$ cat src/rtl/mips_mem_arbiter_pkg.sv
// Shared types for the data-memory arbiter.
// Opcode constants and FSM state encoding.
package mips_mem_arbiter_pkg;

    localparam logic [5:0] OP_LW = 6'b100011;
    localparam logic [5:0] OP_SB = 6'b101000;
    localparam logic [5:0] OP_SH = 6'b101001;
    localparam logic [5:0] OP_SW = 6'b101011;

    typedef enum logic [1:0] {
        IDLE   = 2'd0,
        ACCESS = 2'd1,
        RESP   = 2'd2
    } state_t;

    function automatic logic is_store(input logic [5:0] op);
        return (op == OP_SB) || (op == OP_SH) || (op == OP_SW);
    endfunction

endpackage

$ cat src/rtl/mips_mem_arbiter_if.sv
// Bundle of both requester ports and the data-memory drive.
// slave = arbiter side, master = requesters plus memory.
interface mips_mem_arbiter_if;

    logic        p0_req;
    logic        p0_we;
    logic [5:0]  p0_op;
    logic [31:0] p0_addr;
    logic [31:0] p0_wdata;
    logic        p0_ack;
    logic        p0_err;
    logic [31:0] p0_rdata;

    logic        p1_req;
    logic        p1_we;
    logic [5:0]  p1_op;
    logic [31:0] p1_addr;
    logic [31:0] p1_wdata;
    logic        p1_ack;
    logic        p1_err;
    logic [31:0] p1_rdata;

    logic [31:0] mem_address;
    logic [31:0] write_data;
    logic [5:0]  opCode;
    logic        sig_mem_read;
    logic        sig_mem_write;
    logic [31:0] read_data;

    modport slave (
        input  p0_req, p0_we, p0_op, p0_addr, p0_wdata,
        output p0_ack, p0_err, p0_rdata,
        input  p1_req, p1_we, p1_op, p1_addr, p1_wdata,
        output p1_ack, p1_err, p1_rdata,
        output mem_address, write_data, opCode,
        output sig_mem_read, sig_mem_write,
        input  read_data
    );

    modport master (
        output p0_req, p0_we, p0_op, p0_addr, p0_wdata,
        input  p0_ack, p0_err, p0_rdata,
        output p1_req, p1_we, p1_op, p1_addr, p1_wdata,
        input  p1_ack, p1_err, p1_rdata,
        input  mem_address, write_data, opCode,
        input  sig_mem_read, sig_mem_write,
        output read_data
    );

endinterface

$ cat src/rtl/mips_rr_arb2.sv
// Two-way round-robin selector.
// last = index of the port granted most recently.
module mips_rr_arb2 (
    input  logic [1:0] req,
    input  logic       last,
    output logic [1:0] grant
);

    // On a tie the port that did not win last time gets the grant.
    always_comb begin
        grant = req;
        if (req == 2'b11) begin
            grant = last ? 2'b01 : 2'b10;
        end
    end

endmodule

$ cat src/rtl/mips_mem_arbiter.sv
// Two-port arbiter in front of the single-ported data memory.
// Each access walks IDLE -> ACCESS -> RESP, one strobe, one ack.
module mips_mem_arbiter
    import mips_mem_arbiter_pkg::*;
#(
    parameter int MEM_DEPTH = 256
) (
    input  logic               clk,
    input  logic               rst_n,
    mips_mem_arbiter_if.slave  bus
);

    state_t      state;
    state_t      state_nxt;
    logic [1:0]  grant;
    logic        any_req;
    logic        last_q;
    logic        owner_q;
    logic        we_q;
    logic        err_q;
    logic [5:0]  op_q;
    logic [31:0] addr_q;
    logic [31:0] wdata_q;

    logic        sel_we;
    logic [5:0]  sel_op;
    logic [31:0] sel_addr;
    logic [31:0] sel_wdata;
    logic        sel_bad;
    logic        rd_ok;

    assign any_req = bus.p0_req | bus.p1_req;

    mips_rr_arb2 u_rr (
        .req   ({bus.p1_req, bus.p0_req}),
        .last  (last_q),
        .grant (grant)
    );

    assign sel_we    = grant[1] ? bus.p1_we    : bus.p0_we;
    assign sel_op    = grant[1] ? bus.p1_op    : bus.p0_op;
    assign sel_addr  = grant[1] ? bus.p1_addr  : bus.p0_addr;
    assign sel_wdata = grant[1] ? bus.p1_wdata : bus.p0_wdata;

    // Illegal store opcode or out-of-range word: skip memory, flag error.
    assign sel_bad = (sel_we && !is_store(sel_op)) ||
                     (sel_addr >= 32'(MEM_DEPTH));

    assign rd_ok = !we_q && !err_q;

    // State register; reset abandons any access in flight.
    always_ff @(posedge clk or negedge rst_n) begin
        if (!rst_n) begin
            state <= IDLE;
        end else begin
            state <= state_nxt;
        end
    end

    // Next state: fixed three-step walk once a request is taken.
    always_comb begin
        state_nxt = state;
        unique case (state)
            IDLE:    state_nxt = any_req ? ACCESS : IDLE;
            ACCESS:  state_nxt = RESP;
            RESP:    state_nxt = IDLE;
            default: state_nxt = IDLE;
        endcase
    end

    // Capture the winner's request and rotate priority on each grant.
    always_ff @(posedge clk or negedge rst_n) begin
        if (!rst_n) begin
            last_q  <= 1'b1;
            owner_q <= 1'b0;
            we_q    <= 1'b0;
            err_q   <= 1'b0;
            op_q    <= '0;
            addr_q  <= '0;
            wdata_q <= '0;
        end else if (state == IDLE && any_req) begin
            last_q  <= grant[1];
            owner_q <= grant[1];
            we_q    <= sel_we;
            err_q   <= sel_bad;
            op_q    <= sel_op;
            addr_q  <= sel_addr;
            wdata_q <= sel_wdata;
        end
    end

    assign bus.mem_address = addr_q;
    assign bus.write_data  = wdata_q;
    assign bus.opCode      = op_q;

    // Strobes in ACCESS only; ack, err and read data in RESP to the owner.
    always_comb begin
        bus.sig_mem_read  = 1'b0;
        bus.sig_mem_write = 1'b0;
        bus.p0_ack        = 1'b0;
        bus.p0_err        = 1'b0;
        bus.p0_rdata      = '0;
        bus.p1_ack        = 1'b0;
        bus.p1_err        = 1'b0;
        bus.p1_rdata      = '0;
        unique case (state)
            ACCESS: begin
                bus.sig_mem_read  = !err_q && !we_q;
                bus.sig_mem_write = !err_q && we_q;
            end
            RESP: begin
                if (owner_q) begin
                    bus.p1_ack   = 1'b1;
                    bus.p1_err   = err_q;
                    bus.p1_rdata = rd_ok ? bus.read_data : '0;
                end else begin
                    bus.p0_ack   = 1'b1;
                    bus.p0_err   = err_q;
                    bus.p0_rdata = rd_ok ? bus.read_data : '0;
                end
            end
            default: begin
            end
        endcase
    end

endmodule

$ cat src/flat_wrapper.sv
// flat-port wrapper written by rule: the top's interface ports become plain ports
module mips_mem_arbiter_flat import mips_mem_arbiter_pkg::*;
#(
    parameter int MEM_DEPTH = 256
)
  (clk, rst_n, bus_p0_req, bus_p0_we, bus_p0_op, bus_p0_addr, bus_p0_wdata, bus_p0_ack, bus_p0_err, bus_p0_rdata, bus_p1_req, bus_p1_we, bus_p1_op, bus_p1_addr, bus_p1_wdata, bus_p1_ack, bus_p1_err, bus_p1_rdata, bus_mem_address, bus_write_data, bus_opCode, bus_sig_mem_read, bus_sig_mem_write, bus_read_data);
  mips_mem_arbiter_if bus_i ();
  input  logic clk;
  input  logic rst_n;
  input wire logic [$bits(bus_i.p0_req)-1:0] bus_p0_req;
  input wire logic [$bits(bus_i.p0_we)-1:0] bus_p0_we;
  input wire logic [$bits(bus_i.p0_op)-1:0] bus_p0_op;
  input wire logic [$bits(bus_i.p0_addr)-1:0] bus_p0_addr;
  input wire logic [$bits(bus_i.p0_wdata)-1:0] bus_p0_wdata;
  output wire logic [$bits(bus_i.p0_ack)-1:0] bus_p0_ack;
  output wire logic [$bits(bus_i.p0_err)-1:0] bus_p0_err;
  output wire logic [$bits(bus_i.p0_rdata)-1:0] bus_p0_rdata;
  input wire logic [$bits(bus_i.p1_req)-1:0] bus_p1_req;
  input wire logic [$bits(bus_i.p1_we)-1:0] bus_p1_we;
  input wire logic [$bits(bus_i.p1_op)-1:0] bus_p1_op;
  input wire logic [$bits(bus_i.p1_addr)-1:0] bus_p1_addr;
  input wire logic [$bits(bus_i.p1_wdata)-1:0] bus_p1_wdata;
  output wire logic [$bits(bus_i.p1_ack)-1:0] bus_p1_ack;
  output wire logic [$bits(bus_i.p1_err)-1:0] bus_p1_err;
  output wire logic [$bits(bus_i.p1_rdata)-1:0] bus_p1_rdata;
  output wire logic [$bits(bus_i.mem_address)-1:0] bus_mem_address;
  output wire logic [$bits(bus_i.write_data)-1:0] bus_write_data;
  output wire logic [$bits(bus_i.opCode)-1:0] bus_opCode;
  output wire logic [$bits(bus_i.sig_mem_read)-1:0] bus_sig_mem_read;
  output wire logic [$bits(bus_i.sig_mem_write)-1:0] bus_sig_mem_write;
  input wire logic [$bits(bus_i.read_data)-1:0] bus_read_data;
  assign bus_i.p0_req = bus_p0_req;
  assign bus_i.p0_we = bus_p0_we;
  assign bus_i.p0_op = bus_p0_op;
  assign bus_i.p0_addr = bus_p0_addr;
  assign bus_i.p0_wdata = bus_p0_wdata;
  assign bus_p0_ack = bus_i.p0_ack;
  assign bus_p0_err = bus_i.p0_err;
  assign bus_p0_rdata = bus_i.p0_rdata;
  assign bus_i.p1_req = bus_p1_req;
  assign bus_i.p1_we = bus_p1_we;
  assign bus_i.p1_op = bus_p1_op;
  assign bus_i.p1_addr = bus_p1_addr;
  assign bus_i.p1_wdata = bus_p1_wdata;
  assign bus_p1_ack = bus_i.p1_ack;
  assign bus_p1_err = bus_i.p1_err;
  assign bus_p1_rdata = bus_i.p1_rdata;
  assign bus_mem_address = bus_i.mem_address;
  assign bus_write_data = bus_i.write_data;
  assign bus_opCode = bus_i.opCode;
  assign bus_sig_mem_read = bus_i.sig_mem_read;
  assign bus_sig_mem_write = bus_i.sig_mem_write;
  assign bus_i.read_data = bus_read_data;
  mips_mem_arbiter #(.MEM_DEPTH(MEM_DEPTH)) u_core (.clk(clk), .rst_n(rst_n), .bus(bus_i));
endmodule
$ cat config.mk
export PLATFORM = asap7
export DESIGN_NAME = mips_mem_arbiter_flat
export DESIGN_NICKNAME = d
export VERILOG_FILES = /design/src/rtl/mips_mem_arbiter_pkg.sv /design/src/rtl/mips_mem_arbiter_if.sv /design/src/rtl/mips_rr_arb2.sv /design/src/rtl/mips_mem_arbiter.sv /design/src/flat_wrapper.sv
export SDC_FILE = /design/constraint.sdc
export NUM_CORES = 1
export LEC_CHECK = 0
export ABC_AREA = 1
export BUFFER_PORTS_ARGS = -buffer_cell BUFx2_ASAP7_75t_R
export CAP_MARGIN = 20
export CORE_AREA = 2 2 16.3 16.5
export CORNER = BC
export CTS_CLUSTER_SIZE = 14
export DETAILED_ROUTE_END_ITERATION = 8
export DIE_AREA = 0 0 18.3 18.5
export PLACE_DENSITY = 0.68
export SLEW_MARGIN = 20
export SYNTH_ARGS = -nofsm -noshare
export SYNTH_HDL_FRONTEND = slang
export SYNTH_SLANG_ARGS = --single-unit
$ cat constraint.sdc
# times in ps, capacitances in fF
create_clock -name clk -period 173 [get_ports clk]
set_input_delay 34.6 -clock clk [delete_from_list [all_inputs] [get_ports clk]]
set_output_delay 34.6 -clock clk [all_outputs]
set_load 3 [all_outputs]
==> metrics.txt, run 1 <==
# TYPE chip_impl_metric gauge
chip_impl_metric{name="first_global_vias",unit=""} 6460
chip_impl_metric{name="cts_inserted_buffers",unit=""} 9
chip_impl_metric{name="fin_crit",unit="ps"} 221
chip_impl_metric{name="fin_crit_sh",unit="%"} 128
chip_impl_metric{name="clock_power_share",unit="%"} 9.5
chip_impl_metric{name="max-vdd-ir-drop",unit="mV"} 8.85
chip_impl_metric{name="power.total",unit="mW"} 4.82
chip_impl_info{name="cts_tree",value="done"} 1
chip_impl_metric{name="share_comb_of_total_power",unit="%"} 63.3
chip_impl_metric{name="wl_per_cell",unit="um"} 2.24
chip_impl_metric{name="power_report.internal_total",unit="mW"} 2.91
chip_impl_metric{name="max_freq",unit="GHz"} 4.53
chip_impl_metric{name="synth.yosys.warnings",unit=""} 1
chip_impl_metric{name="slew_violations",unit=""} 0
chip_impl_metric{name="pin_count_of_the_biggest_net_entering_global_routing",unit=""} 42
chip_impl_metric{name="clock_skew",unit="ps"} 2.68
chip_impl_metric{name="setup_viol",unit=""} 123
chip_impl_info{name="setup.worst_path.end_class",value="output pin"} 1
chip_impl_metric{name="synth-seq-cells",unit=""} 76
chip_impl_metric{name="synthSimpleGateAreaFrac",unit="%"} 25.1
chip_impl_metric{name="detailroute.wirelength.m4",unit="um"} 303
chip_impl_metric{name="grt_first_pass_wirelength",unit="mm"} 3.73
chip_impl_metric{name="drc_errors",unit=""} 0
chip_impl_metric{name="initial_utilization",unit="%"} 34.5
chip_impl_metric{name="synthAdderAreaFrac",unit="%"} 0
chip_impl_metric{name="power.density",unit="nW/um^2"} 42500
chip_impl_metric{name="fp.coreArea",unit="um^2"} 203
chip_impl_info{name="run_status",value="finished, violations left"} 1
chip_impl_metric{name="slew_headroom",unit="%"} 79.1
chip_impl_metric{name="routed_wirelength",unit="mm"} 2.60
chip_impl_info{name="critPathLaunchType",value="flip-flop"} 1
chip_impl_metric{name="seq_area_frac_synth",unit="%"} 41.0
chip_impl_metric{name="detail_route.first_pass.iterations",unit=""} 4
chip_impl_metric{name="power_leakage",unit="nW"} 64.8
chip_impl_metric{name="tns",unit="ps"} -3564
chip_impl_metric{name="die_y",unit="um"} 18.5
chip_impl_info{name="synth_comb_area_leader",value="simple AND/OR/NAND/NOR gates"} 1
chip_impl_metric{name="dp.final_hpwl",unit="mm"} 2.07
chip_impl_metric{name="dr.first_iter.drc_count",unit=""} 142
chip_impl_info{name="clk_root_buffer_cell",value="BUFx4_ASAP7_75t_R"} 1
chip_impl_metric{name="cts.htree.levels",unit=""} 3
chip_impl_info{name="violations",value="setup timing"} 1
chip_impl_info{name="critical-path-top-delay-family",value="flip-flops"} 1
chip_impl_metric{name="routed_via_density",unit=""} 6.08
chip_impl_metric{name="power_frac_seq",unit="%"} 27.1
chip_impl_metric{name="io_buffer_count",unit=""} 317
chip_impl_info{name="grt_setup_unrepaired",value="true"} 1
chip_impl_metric{name="actual_transition_at_the_worst_max_transition_pin",unit="ps"} 66.9
chip_impl_metric{name="antenna_cells",unit=""} 0
chip_impl_metric{name="die_area",unit="um^2"} 339
chip_impl_metric{name="sw_frac_of_total",unit="%"} 39.7
chip_impl_metric{name="critical_path_arrival",unit="ps"} 186
chip_impl_metric{name="worst_path_largest_cell_delay",unit="ps"} 47
chip_impl_info{name="yosys-top-cells-area",value="DFFASRHQNx1_ASAP7_75t_R, AO21x1_ASAP7_75t_R, NAND2x1_ASAP7_75t_R, AND3x1_ASAP7_75t_R, INVx1_ASAP7_75t_R"} 1
chip_impl_metric{name="clock_insertion_delay_at_the_later_pin_of_the_skew_report",unit="ps"} 47
chip_impl_metric{name="max-clock-path-buffers",unit=""} 2
chip_impl_metric{name="vias",unit=""} 7050
chip_impl_metric{name="required",unit="ps"} 138
chip_impl_metric{name="path_clk_slew",unit="ps"} 21
chip_impl_metric{name="i_o_pin_cnt",unit=""} 318
chip_impl_metric{name="die_width",unit="um"} 18.3
chip_impl_info{name="synth_top_area_cell",value="DFFASRHQNx1_ASAP7_75t_R"} 1
chip_impl_info{name="worstPathCellList",value="INVx2 -> AND3x4 -> BUFx6f -> AND3x1 -> BUFx3"} 1
chip_impl_metric{name="power.net_switching",unit="mW"} 1.92
chip_impl_metric{name="post_synth_xor_area_fraction",unit="%"} 0
chip_impl_metric{name="max-cap-violations",unit=""} 0
chip_impl_info{name="worstHoldPathType",value="input port to flip-flop"} 1
chip_impl_metric{name="num_rows",unit=""} 53
chip_impl_metric{name="fillerInstances",unit=""} 1197
chip_impl_metric{name="drtAntennaViolNets",unit=""} 0
chip_impl_metric{name="proportion_of_layout_cells_with_a_drive_suffix_above_1",unit="%"} 48.0
chip_impl_metric{name="m3WireLength",unit="mm"} 1.09
chip_impl_metric{name="clock_sinks",unit=""} 76
chip_impl_metric{name="synth_compound_area_share",unit="%"} 22.7
chip_impl_metric{name="synth_largest_type_area_fraction",unit="%"} 41.0
chip_impl_metric{name="areaGrowthSynthToFinish",unit="%"} 61.6
chip_impl_metric{name="finalHoldViolCount",unit=""} 0
chip_impl_metric{name="netlist_instances",unit=""} 591
chip_impl_info{name="critPathSlowestCell",value="DFFASRHQNx1_ASAP7_75t_R"} 1
chip_impl_metric{name="place_congestion",unit=""} 0.553
chip_impl_metric{name="netlist_area",unit="um^2"} 70.2
chip_impl_metric{name="drt-m2-wl",unit="um"} 913
chip_impl_metric{name="synth_area_per_cell",unit="um^2"} 0.119
chip_impl_metric{name="overflow",unit=""} 0
chip_impl_metric{name="number_of_buffer_and_inverter_stages_on_the_critical_path",unit=""} 3
chip_impl_metric{name="synth_cell_type_count",unit=""} 17
chip_impl_metric{name="timing.critical_path.fanout_max",unit=""} 12
chip_impl_metric{name="track_usage",unit="%"} 8.72
chip_impl_info{name="worst_setup_path_type",value="flip-flop to output pin"} 1
chip_impl_metric{name="fin_ws",unit="ps"} -47.8
chip_impl_metric{name="layout.nets",unit=""} 1226
## placed cells by master, fill, tap and decap left out, types with 2 or more instances in the layout
master / n
BUFx12f_ASAP7_75t_R: 14
OAI21x1_ASAP7_75t_R: 10
NOR2x2_ASAP7_75t_R: 13
OA21x2_ASAP7_75t_R: 41
AND2x4_ASAP7_75t_R: 5
INVx3_ASAP7_75t_R: 2
NOR2x1_ASAP7_75t_R: 31
NOR3x1_ASAP7_75t_R: 2
BUFx6f_ASAP7_75t_R: 27
BUFx2_ASAP7_75t_R: 256
TIEHIx1_ASAP7_75t_R: 76
BUFx3_ASAP7_75t_R: 106
AO21x1_ASAP7_75t_R: 113
NAND2x1_ASAP7_75t_R: 67
INVx4_ASAP7_75t_R: 3
NAND2x2_ASAP7_75t_R: 4
AND3x4_ASAP7_75t_R: 2
DFFASRHQNx1_ASAP7_75t_R: 76
AND3x1_ASAP7_75t_R: 65
INVx1_ASAP7_75t_R: 100
INVx2_ASAP7_75t_R: 2
AND2x2_ASAP7_75t_R: 7
BUFx4f_ASAP7_75t_R: 9
NAND3x1_ASAP7_75t_R: 2
AOI21x1_ASAP7_75t_R: 6
BUFx4_ASAP7_75t_R: 11
## metrics by stage
| step | utilization (%) | instances | instance area (um^2) | hold WS, ps | worst slack (ps) |
|---|---|---|---|---|---|
| after floorplan | - | 666 | 73.8 | 8.81 | -5.88 |
| after global placement | 50.9 | 1114 | 103 | 40.1 | -20.2 |
| after detailed placement | 50.9 | 1114 | 103 | 40.2 | -22.7 |
| after CTS | 54.5 | 1149 | 111 | 5.73 | -47.1 |
| after global routing | 55.8 | 1159 | 113 | 4.29 | -54.5 |
| final | 55.8 | 1159 | 113 | 7.30 | -47.8 |
## state kept, by name (all words and copies together) (netlist names)
signal and count:
u_core.bus.write_data 32, u_core.err_q 1, u_core.bus.opCode 6, u_core.we_q 1
u_core.bus.mem_address 32, u_core.state 2, u_core.last_q 1, u_core.owner_q 1
## cell families (layout without fill, tap and decap cells)
kind of cell	Yosys count	count (layout)
simple gates	198	198
compound gates	170	170
buf+inv	146	533
flops	76	76
other cells	1	76
## Yosys cell counts
master,number
BUFx3_ASAP7_75t_R,4
AND3x1_ASAP7_75t_R,67
INVx1_ASAP7_75t_R,102
INVx2_ASAP7_75t_R,1
TIEHIx1_ASAP7_75t_R,1
AOI21x1_ASAP7_75t_R,6
OAI21x1_ASAP7_75t_R,10
OA21x2_ASAP7_75t_R,41
NOR2x1_ASAP7_75t_R,44
AO21x1_ASAP7_75t_R,113
NOR3x1_ASAP7_75t_R,2
DFFASRHQNx1_ASAP7_75t_R,76
AND2x2_ASAP7_75t_R,12
BUFx2_ASAP7_75t_R,38
NAND3x1_ASAP7_75t_R,2
NAND2x1_ASAP7_75t_R,71
BUFx6f_ASAP7_75t_R,1
## power by group through the flow
stage / registers, mW / clock network (mW) / logic [mW]
global placement: 1.32 / 0 / 2.66
finish: 1.31 / 0.460 / 3.05
global route: 1.32 / 0.484 / 3.18
floorplan: 1.31 / 0 / 1.86
CTS: 1.31 / 0.464 / 2.93
detailed placement: 1.32 / 0 / 2.67
## timing repair
action | CTS | global route
hold buffers | 2 | 0
pin swaps | 67 | 40
setup buffers | 6 | 9
gates cloned | 11 | 4
hold endpoints to repair | 5 | 0
resized for setup | 134 | 33
setup endpoints to repair | 124 | 140
## per-layer routing
metal | share of wire (%) | vias up | global-route usage, %
M4 | 12 | 198 | 4.93
M7 | 0 | - | 0
M1 | - | 2708 | -
M6 | 0 | 0 | 0
M5 | 11 | 0 | 6.09
M2 | 35 | 3628 | 16.8
M3 | 42 | 516 | 15.6
## path summary, 6_finish.rpt
check                                                       startpoint                                endpoint  slack, ps  cells past startpoint
worst max-delay path                         u_core.state[1]$_DFF_PN0_                         bus_p0_rdata[2]        -48                      5
worst min-delay path                                  bus_p1_wdata[24]   u_core.bus.write_data[24]$_DFFE_PN0P_          7                      3
worst max register to register               u_core.last_q$_DFFE_PN1P_                u_core.err_q$_DFFE_PN0P_        -24                     11
worst min register to register  u_core.bus.mem_address[30]$_DFFE_PN0P_  u_core.bus.mem_address[30]$_DFFE_PN0P_         48                      2
max in group asynchronous                                        rst_n               u_core.last_q$_DFFE_PN1P_        137                      3
min in group asynchronous                                        rst_n        u_core.bus.opCode[0]$_DFFE_PN0P_         12                      3
## tightest hold or removal path: stages
cell	delay [ps]
BUFx2_ASAP7_75t_R	10
AO21x1_ASAP7_75t_R	14
OA21x2_ASAP7_75t_R	11
## area by class of cell
cell class / count / area (um^2) / area share [%]
clock buffer: 11 / 1.33 / 1.17
clock inverter: 5 / 0.408 / 0.360
inverter: 103 / 4.61 / 4.06
multi-input combinational: 368 / 35.1 / 30.9
sequential: 76 / 28.8 / 25.4
tap: 106 / 3.09 / 2.72
tie: 76 / 3.32 / 2.93
timing repair buffer: 414 / 36.8 / 32.4
Power figures use the tool's default switching activity.
==> run 2: changes to the inputs <==
==> constraint.sdc (replaced) <==
# times in ps, capacitances in fF
create_clock -name clk -period 173 [get_ports clk]
set_input_delay 17.3 -clock clk [delete_from_list [all_inputs] [get_ports clk]]
set_output_delay 17.3 -clock clk [all_outputs]
set_load 3 [all_outputs]
==> run 2 against run 1 <==
  * The run still ends with setup timing unresolved
  * Design area increased by 3.0%
  * Clock power fell by 4%
  * Sequential share of layout area shrank 0.74 points
  * Global-route usage up 0.35 points
  * Sequential cell count is the same
  * Non-clock buffer count up 57
  * Critical path type unchanged
  * Critical endpoint is now bus_p0_rdata[21]
  * Highest routed layer unchanged
==> metrics.txt, run 2 (same netlist as run 1, synthesis figures left out) <==
# TYPE chip_impl_metric gauge
chip_impl_metric{name="proportion_of_layout_cells_with_a_drive_suffix_above_1",unit="%"} 50.2
chip_impl_metric{name="initial_utilization",unit="%"} 34.5
chip_impl_metric{name="fin_ws",unit="ps"} -30.1
chip_impl_metric{name="first_global_vias",unit=""} 6738
chip_impl_metric{name="max-vdd-ir-drop",unit="mV"} 8.68
chip_impl_metric{name="timing.critical_path.fanout_max",unit=""} 12
chip_impl_info{name="worstHoldPathType",value="input port to flip-flop"} 1
chip_impl_metric{name="overflow",unit=""} 0
chip_impl_metric{name="die_y",unit="um"} 18.5
chip_impl_metric{name="dp.final_hpwl",unit="mm"} 2.08
chip_impl_metric{name="actual_transition_at_the_worst_max_transition_pin",unit="ps"} 78.8
chip_impl_metric{name="clock_skew",unit="ps"} 3.43
chip_impl_metric{name="fillerInstances",unit=""} 1119
chip_impl_metric{name="fin_util",unit="%"} 57.5
chip_impl_info{name="mostFrequentLayoutCell",value="BUFx2_ASAP7_75t_R"} 1
chip_impl_metric{name="fin_crit_sh",unit="%"} 117
chip_impl_metric{name="cts_inserted_buffers",unit=""} 9
chip_impl_metric{name="track_usage",unit="%"} 9.07
chip_impl_info{name="violations",value="setup timing"} 1
chip_impl_metric{name="fin_crit",unit="ps"} 203
chip_impl_metric{name="critical_path_arrival",unit="ps"} 186
chip_impl_metric{name="finish.cell_count_without_fillers",unit=""} 1215
chip_impl_metric{name="number_of_buffer_and_inverter_stages_on_the_critical_path",unit=""} 3
chip_impl_info{name="run_status",value="finished, violations left"} 1
chip_impl_metric{name="tns",unit="ps"} -2379
chip_impl_metric{name="worst_path_largest_cell_delay",unit="ps"} 44
chip_impl_metric{name="max-cap-violations",unit=""} 0
chip_impl_info{name="critical-path-top-delay-family",value="buffers and inverters"} 1
chip_impl_info{name="worst_setup_path_type",value="flip-flop to output pin"} 1
chip_impl_metric{name="pin_count_of_the_biggest_net_entering_global_routing",unit=""} 40
chip_impl_metric{name="drt-m2-wl",unit="um"} 896
chip_impl_metric{name="setup_viol",unit=""} 116
chip_impl_metric{name="grt_first_pass_wirelength",unit="mm"} 3.86
chip_impl_metric{name="gr-usage-m4",unit="%"} 5.03
chip_impl_metric{name="cts.htree.levels",unit=""} 3
chip_impl_metric{name="areaGrowthSynthToFinish",unit="%"} 66.4
chip_impl_metric{name="antenna_cells",unit=""} 0
chip_impl_metric{name="power_leakage",unit="nW"} 66.5
chip_impl_metric{name="num_rows",unit=""} 53
chip_impl_metric{name="slew_headroom",unit="%"} 75.4
chip_impl_metric{name="gr-usage-m3",unit="%"} 16.8
chip_impl_info{name="clk_root_buffer_cell",value="BUFx4_ASAP7_75t_R"} 1
chip_impl_metric{name="hold-worst-slack",unit="ps"} 2.20
chip_impl_metric{name="place_congestion",unit=""} 0.566
chip_impl_info{name="cts_tree",value="done"} 1
chip_impl_info{name="grt_setup_unrepaired",value="true"} 1
chip_impl_metric{name="m3WireLength",unit="mm"} 1.17
chip_impl_metric{name="vias",unit=""} 7268
chip_impl_info{name="worstPathCellList",value="BUFx3 -> AND3x4 -> BUFx6f -> AND3x1 -> BUFx3"} 1
chip_impl_metric{name="max_freq",unit="GHz"} 4.92
chip_impl_metric{name="routed_via_density",unit=""} 5.98
chip_impl_metric{name="path_clk_slew",unit="ps"} 19
chip_impl_metric{name="wl_per_cell",unit="um"} 2.22
chip_impl_info{name="setup.worst_path.end_class",value="output pin"} 1
chip_impl_metric{name="max-clock-path-buffers",unit=""} 2
chip_impl_metric{name="i_o_pin_cnt",unit=""} 318
chip_impl_metric{name="power.total",unit="mW"} 4.69
chip_impl_metric{name="io_buffer_count",unit=""} 317
chip_impl_metric{name="detailroute.wirelength.m4",unit="um"} 355
chip_impl_metric{name="dp_cells",unit=""} 1096
chip_impl_metric{name="drc_errors",unit=""} 0
chip_impl_metric{name="routed_wirelength",unit="mm"} 2.70
chip_impl_metric{name="slew_violations",unit=""} 0
chip_impl_metric{name="drtAntennaViolNets",unit=""} 0
chip_impl_metric{name="dr.first_iter.drc_count",unit=""} 103
chip_impl_info{name="critPathSlowestCell",value="DFFASRHQNx1_ASAP7_75t_R"} 1
chip_impl_metric{name="clock_sinks",unit=""} 76
chip_impl_metric{name="detail_route.first_pass.iterations",unit=""} 4
chip_impl_info{name="worst_path_most_repeated_cell",value="BUFx3_ASAP7_75t_R"} 1
chip_impl_info{name="critPathLaunchType",value="flip-flop"} 1
chip_impl_metric{name="required",unit="ps"} 156
chip_impl_metric{name="final_cell_area",unit="um^2"} 117
chip_impl_metric{name="die_width",unit="um"} 18.3
chip_impl_metric{name="die_area",unit="um^2"} 339
chip_impl_metric{name="clock_insertion_delay_at_the_later_pin_of_the_skew_report",unit="ps"} 47
chip_impl_metric{name="layout.nets",unit=""} 1283
chip_impl_metric{name="fp.coreArea",unit="um^2"} 203
chip_impl_info{name="busiest_layer",value="M2"} 1
chip_impl_metric{name="grtUsagem2",unit="%"} 17.3
chip_impl_metric{name="dpl-instance-area",unit="um^2"} 102
chip_impl_metric{name="finalHoldViolCount",unit=""} 0
chip_impl_info{name="mostFrequentLayoutCells",value="BUFx2_ASAP7_75t_R, AO21x1_ASAP7_75t_R, BUFx3_ASAP7_75t_R"} 1
chip_impl_metric{name="power.density",unit="nW/um^2"} 40100
chip_impl_metric{name="dp_slack",unit="ps"} -15.3
-- run 2: changes by cell type in the layout (fill, tap and decap cells not counted), moves of 2 or more --
cell                 delta
NOR2x2_ASAP7_75t_R     -12
BUFx8_ASAP7_75t_R       +2
NOR2x1_ASAP7_75t_R     +12
BUFx4_ASAP7_75t_R       -2
NAND2x2_ASAP7_75t_R     +6
BUFx2_ASAP7_75t_R      +70
INVx4_ASAP7_75t_R       -3
NAND2x1_ASAP7_75t_R     -6
BUFx3_ASAP7_75t_R       -3
BUFx4f_ASAP7_75t_R      -5
-- run 2: where the power goes --
group,total [mW],switching (mW),internal [mW]
logic,2.94,1.49,1.45
registers,1.31,0.134,1.17
clock network,0.441,0.222,0.219
-- run 2: final cells by class --
cell class                      count  area, um^2  area share [%]
Clock buffer                       14        1.59            1.36
Clock inverter                      1      0.0729          0.0624
Inverter                          103        4.58            3.92
Multi-Input combinational cell    368        34.8            29.8
Sequential cell                    76        28.8            24.7
Tap cell                          106        3.09            2.65
Tie cell                           76        3.32            2.85
Timing Repair Buffer              471        40.6            34.7
-- run 2: routing by layer --
| layer | vias up | share of wire [%] |
|---|---|---|
| M7 | - | 0 |
| M6 | 0 | 0 |
| M5 | 0 | 11 |
| M4 | 204 | 13 |
| M3 | 540 | 43 |
| M2 | 3703 | 33 |
| M1 | 2821 | - |
-- run 2: worst min-delay path, stage by stage --
cell and delay [ps]:
BUFx2_ASAP7_75t_R 11, AO21x1_ASAP7_75t_R 13, AO21x1_ASAP7_75t_R 12, OA21x2_ASAP7_75t_R 11
-- run 2: timing repair --
action | 4_1_cts | 5_1_grt
setup buffers | 10 | 14
pin swaps | 56 | 57
endpoints found under the setup margin | 112 | 133
gates cloned | 9 | 5
resized for setup | 104 | 59
hold endpoints to repair | 62 | 8
hold buffers | 59 | 11
-- run 2: worst paths after layout --
check | cells after the start | start | slack [ps] | end
max in group asynchronous | 4 | rst_n | 129 | u_core.last_q$_DFFE_PN1P_
min reg2reg | 2 | u_core.bus.mem_address[30]$_DFFE_PN0P_ | 48 | u_core.bus.mem_address[30]$_DFFE_PN0P_
min in group asynchronous | 4 | rst_n | 10 | u_core.bus.mem_address[9]$_DFFE_PN0P_
min | 4 | bus_p0_wdata[14] | 2 | u_core.bus.write_data[14]$_DFFE_PN0P_
max reg2reg | 11 | u_core.last_q$_DFFE_PN1P_ | -26 | u_core.err_q$_DFFE_PN0P_
max | 5 | u_core.state[0]$_DFF_PN0_ | -30 | bus_p0_rdata[21]
==> run 3: changes to the inputs <==
--- a/config.mk
+++ b/config.mk
@@ -13,7 +13,7 @@
 export CTS_CLUSTER_SIZE = 14
 export DETAILED_ROUTE_END_ITERATION = 8
 export DIE_AREA = 0 0 18.3 18.5
-export PLACE_DENSITY = 0.68
+export PLACE_DENSITY = 0.65
 export SLEW_MARGIN = 20
 export SYNTH_ARGS = -nofsm -noshare
 export SYNTH_HDL_FRONTEND = slang
==> constraint.sdc (replaced) <==
# times in ps, capacitances in fF
create_clock -name clk -period 220 [get_ports clk]
set_input_delay 22 -clock clk [delete_from_list [all_inputs] [get_ports clk]]
set_output_delay 22 -clock clk [all_outputs]
set_load 3 [all_outputs]
==> run 3 against run 2 <==
  * Clock-buffer cell count decreased by 2
  * The run now ends clean
  * Worst setup slack improved by 33 ps
  * Largest cell class is now multi-input gates
  * Critical endpoint is now u_core.err_q$_DFFE_PN0P_
  * Global-route usage is 0.68 points lower
==> metrics.txt, run 3 (same netlist as run 1, synthesis figures left out) <==
# TYPE chip_impl_metric gauge
chip_impl_metric{name="dr.first_iter.drc_count",unit=""} 102
chip_impl_info{name="critPathSlowestCell",value="DFFASRHQNx1_ASAP7_75t_R"} 1
chip_impl_info{name="setup.worst_path.end_class",value="flip-flop"} 1
chip_impl_metric{name="proportion_of_layout_cells_with_a_drive_suffix_above_1",unit="%"} 45.1
chip_impl_info{name="worstPathCellList",value="INVx1 -> AOI21x1 -> BUFx6f -> NAND2x1 -> NAND2x1 -> NAND2x1 -> NOR3x1 -> NAND2x1 -> NOR2x1 -> AOI21x1"} 1
chip_impl_info{name="grt_setup_unrepaired",value="true"} 1
chip_impl_metric{name="fp.coreArea",unit="um^2"} 203
chip_impl_metric{name="register_area",unit="um^2"} 28.8
chip_impl_info{name="clk_root_buffer_cell",value="BUFx4_ASAP7_75t_R"} 1
chip_impl_metric{name="drc_errors",unit=""} 0
chip_impl_metric{name="finalHoldViolCount",unit=""} 0
chip_impl_info{name="worst_path_most_repeated_cell",value="NAND2x1_ASAP7_75t_R"} 1
chip_impl_info{name="cts_tree",value="done"} 1
chip_impl_metric{name="slew_headroom",unit="%"} 60.7
chip_impl_metric{name="worst_path_largest_cell_delay",unit="ps"} 45
chip_impl_info{name="critPathLaunchType",value="flip-flop"} 1
chip_impl_metric{name="fillerInstances",unit=""} 1169
chip_impl_metric{name="max-cap-violations",unit=""} 0
chip_impl_metric{name="num_rows",unit=""} 53
chip_impl_metric{name="max-clock-path-buffers",unit=""} 2
chip_impl_metric{name="detail_route.first_pass.iterations",unit=""} 3
chip_impl_metric{name="power_leakage",unit="nW"} 54.3
chip_impl_metric{name="max_freq",unit="GHz"} 4.60
chip_impl_info{name="worst_setup_path_type",value="flip-flop to flip-flop"} 1
chip_impl_metric{name="worstRegToRegCells",unit=""} 10
chip_impl_metric{name="multi_input_area",unit="um^2"} 33.9
chip_impl_metric{name="areaGrowthSynthToFinish",unit="%"} 49.7
chip_impl_metric{name="die_area",unit="um^2"} 339
chip_impl_metric{name="finish.cell_count_without_fillers",unit=""} 1133
chip_impl_metric{name="actual_transition_at_the_worst_max_transition_pin",unit="ps"} 126
chip_impl_metric{name="critical_path_arrival",unit="ps"} 249
chip_impl_metric{name="drtAntennaViolNets",unit=""} 0
chip_impl_metric{name="io_buffer_count",unit=""} 317
chip_impl_metric{name="initial_utilization",unit="%"} 34.5
chip_impl_metric{name="pin_count_of_the_biggest_net_entering_global_routing",unit=""} 52
chip_impl_metric{name="fin_util",unit="%"} 51.7
chip_impl_metric{name="fin_crit",unit="ps"} 218
chip_impl_metric{name="i_o_pin_cnt",unit=""} 318
chip_impl_metric{name="clock_skew",unit="ps"} 3.51
chip_impl_metric{name="die_width",unit="um"} 18.3
chip_impl_info{name="run_status",value="finished clean"} 1
chip_impl_metric{name="overflow",unit=""} 0
chip_impl_info{name="worstHoldPathType",value="input port to flip-flop"} 1
chip_impl_metric{name="power.density",unit="nW/um^2"} 32100
chip_impl_metric{name="routed_wirelength",unit="mm"} 2.47
chip_impl_metric{name="required",unit="ps"} 252
chip_impl_info{name="worstSetupStartpoint",value="u_core.last_q$_DFFE_PN1P_"} 1
chip_impl_info{name="mostFrequentLayoutCells",value="BUFx2_ASAP7_75t_R, AO21x1_ASAP7_75t_R, INVx1_ASAP7_75t_R"} 1
chip_impl_metric{name="slew_violations",unit=""} 0
chip_impl_metric{name="place_congestion",unit=""} 0.552
chip_impl_info{name="rr_startpoint",value="u_core.last_q$_DFFE_PN1P_"} 1
chip_impl_info{name="mostFrequentLayoutCell",value="BUFx2_ASAP7_75t_R"} 1
chip_impl_metric{name="clock_sinks",unit=""} 76
chip_impl_metric{name="first_global_vias",unit=""} 6199
chip_impl_metric{name="cts.htree.levels",unit=""} 3
chip_impl_metric{name="die_y",unit="um"} 18.5
chip_impl_metric{name="clock_insertion_delay_at_the_later_pin_of_the_skew_report",unit="ps"} 47
chip_impl_metric{name="dp_cells",unit=""} 1065
chip_impl_metric{name="antenna_cells",unit=""} 0
chip_impl_metric{name="cts_inserted_buffers",unit=""} 9
chip_impl_metric{name="hold-worst-slack",unit="ps"} 2.21
chip_impl_metric{name="path_clk_slew",unit="ps"} 18
chip_impl_metric{name="max-vdd-ir-drop",unit="mV"} 8.52
chip_impl_metric{name="dp.final_hpwl",unit="mm"} 2.00
chip_impl_metric{name="fin_crit_sh",unit="%"} 98.9
chip_impl_info{name="holdCritStartpoint",value="bus_p1_we"} 1
chip_impl_metric{name="whs_path_depth",unit=""} 5
chip_impl_metric{name="routed_via_density",unit=""} 5.94
chip_impl_metric{name="layout.nets",unit=""} 1203
chip_impl_metric{name="wl_per_cell",unit="um"} 2.18
chip_impl_metric{name="grt_first_pass_wirelength",unit="mm"} 3.57
chip_impl_metric{name="track_usage",unit="%"} 8.39
chip_impl_metric{name="setup_viol",unit=""} 0
chip_impl_metric{name="timing.critical_path.fanout_max",unit=""} 52
chip_impl_metric{name="vias",unit=""} 6735
[run 3: path summary, 6_finish.rpt]
check	endpoint	slack, ps
max	u_core.err_q$_DFFE_PN0P_	2
min	u_core.err_q$_DFFE_PN0P_	2
max reg2reg	u_core.err_q$_DFFE_PN0P_	2
min reg2reg	u_core.bus.mem_address[16]$_DFFE_PN0P_	48
max in group asynchronous	u_core.bus.write_data[15]$_DFFE_PN0P_	151
min in group asynchronous	u_core.bus.mem_address[27]$_DFFE_PN0P_	14
[run 3: per-layer routing]
metal / wire, um / vias to the layer above / track usage (%) / share of wire, %
M7: 0 / - / 0 / 0
M3: 1030 / 489 / 14.9 / 42
M5: 296 / 0 / 6.19 / 12
M6: 0 / 0 / 0 / 0
M2: 817 / 3388 / 15.5 / 33
M4: 327 / 199 / 5.28 / 13
M1: - / 2659 / - / -
[run 3: critical path: cells and delay by family, from the launching register on]
family	cells	cell delay, ps
simple gates	6	83
buf+inv	2	37
flops	1	45
compound gates	2	19
[run 3: repair_timing]
action	4_1_cts	5_1_grt
pin swaps	0	3
hold endpoints to repair	67	2
resized for setup	10	18
setup buffers	0	2
gates cloned	0	2
endpoints found under the setup margin	66	66
hold buffers	50	2
[run 3: where the power goes]
part           total (mW)  leakage (nW)  switching, mW  internal [mW]
sequential           1.03          9.03          0.107          0.923
clock               0.340          1.25          0.173          0.167
combinational        2.01          44.0           1.08          0.927
total                3.38          54.3           1.36           2.02
[run 3: area by class of cell]
| cell class | count | share of cell area [%] |
|---|---|---|
| Timing Repair Buffer | 391 | 28.4 |
| Clock buffer | 12 | 1.39 |
| Tap cell | 106 | 2.94 |
| Tie cell | 76 | 3.16 |
| Inverter | 103 | 4.33 |
| Sequential cell | 76 | 27.4 |
| Multi-Input combinational cell | 368 | 32.3 |
| Clock inverter | 1 | 0.0832 |
[run 3: through the flow]
stage          power (mW)  setup slack [ps]  area [um^2]  setup TNS [ps]
2_1_floorplan        2.48              34.4         73.5               0
3_3_place_gp         3.00              26.0         98.7               0
3_5_place_dp         3.00              26.0         98.7               0
4_1_cts              3.38             0.552          104               0
5_1_grt              3.51             -2.12          105           -11.2
6_report             3.38              2.48          105               0
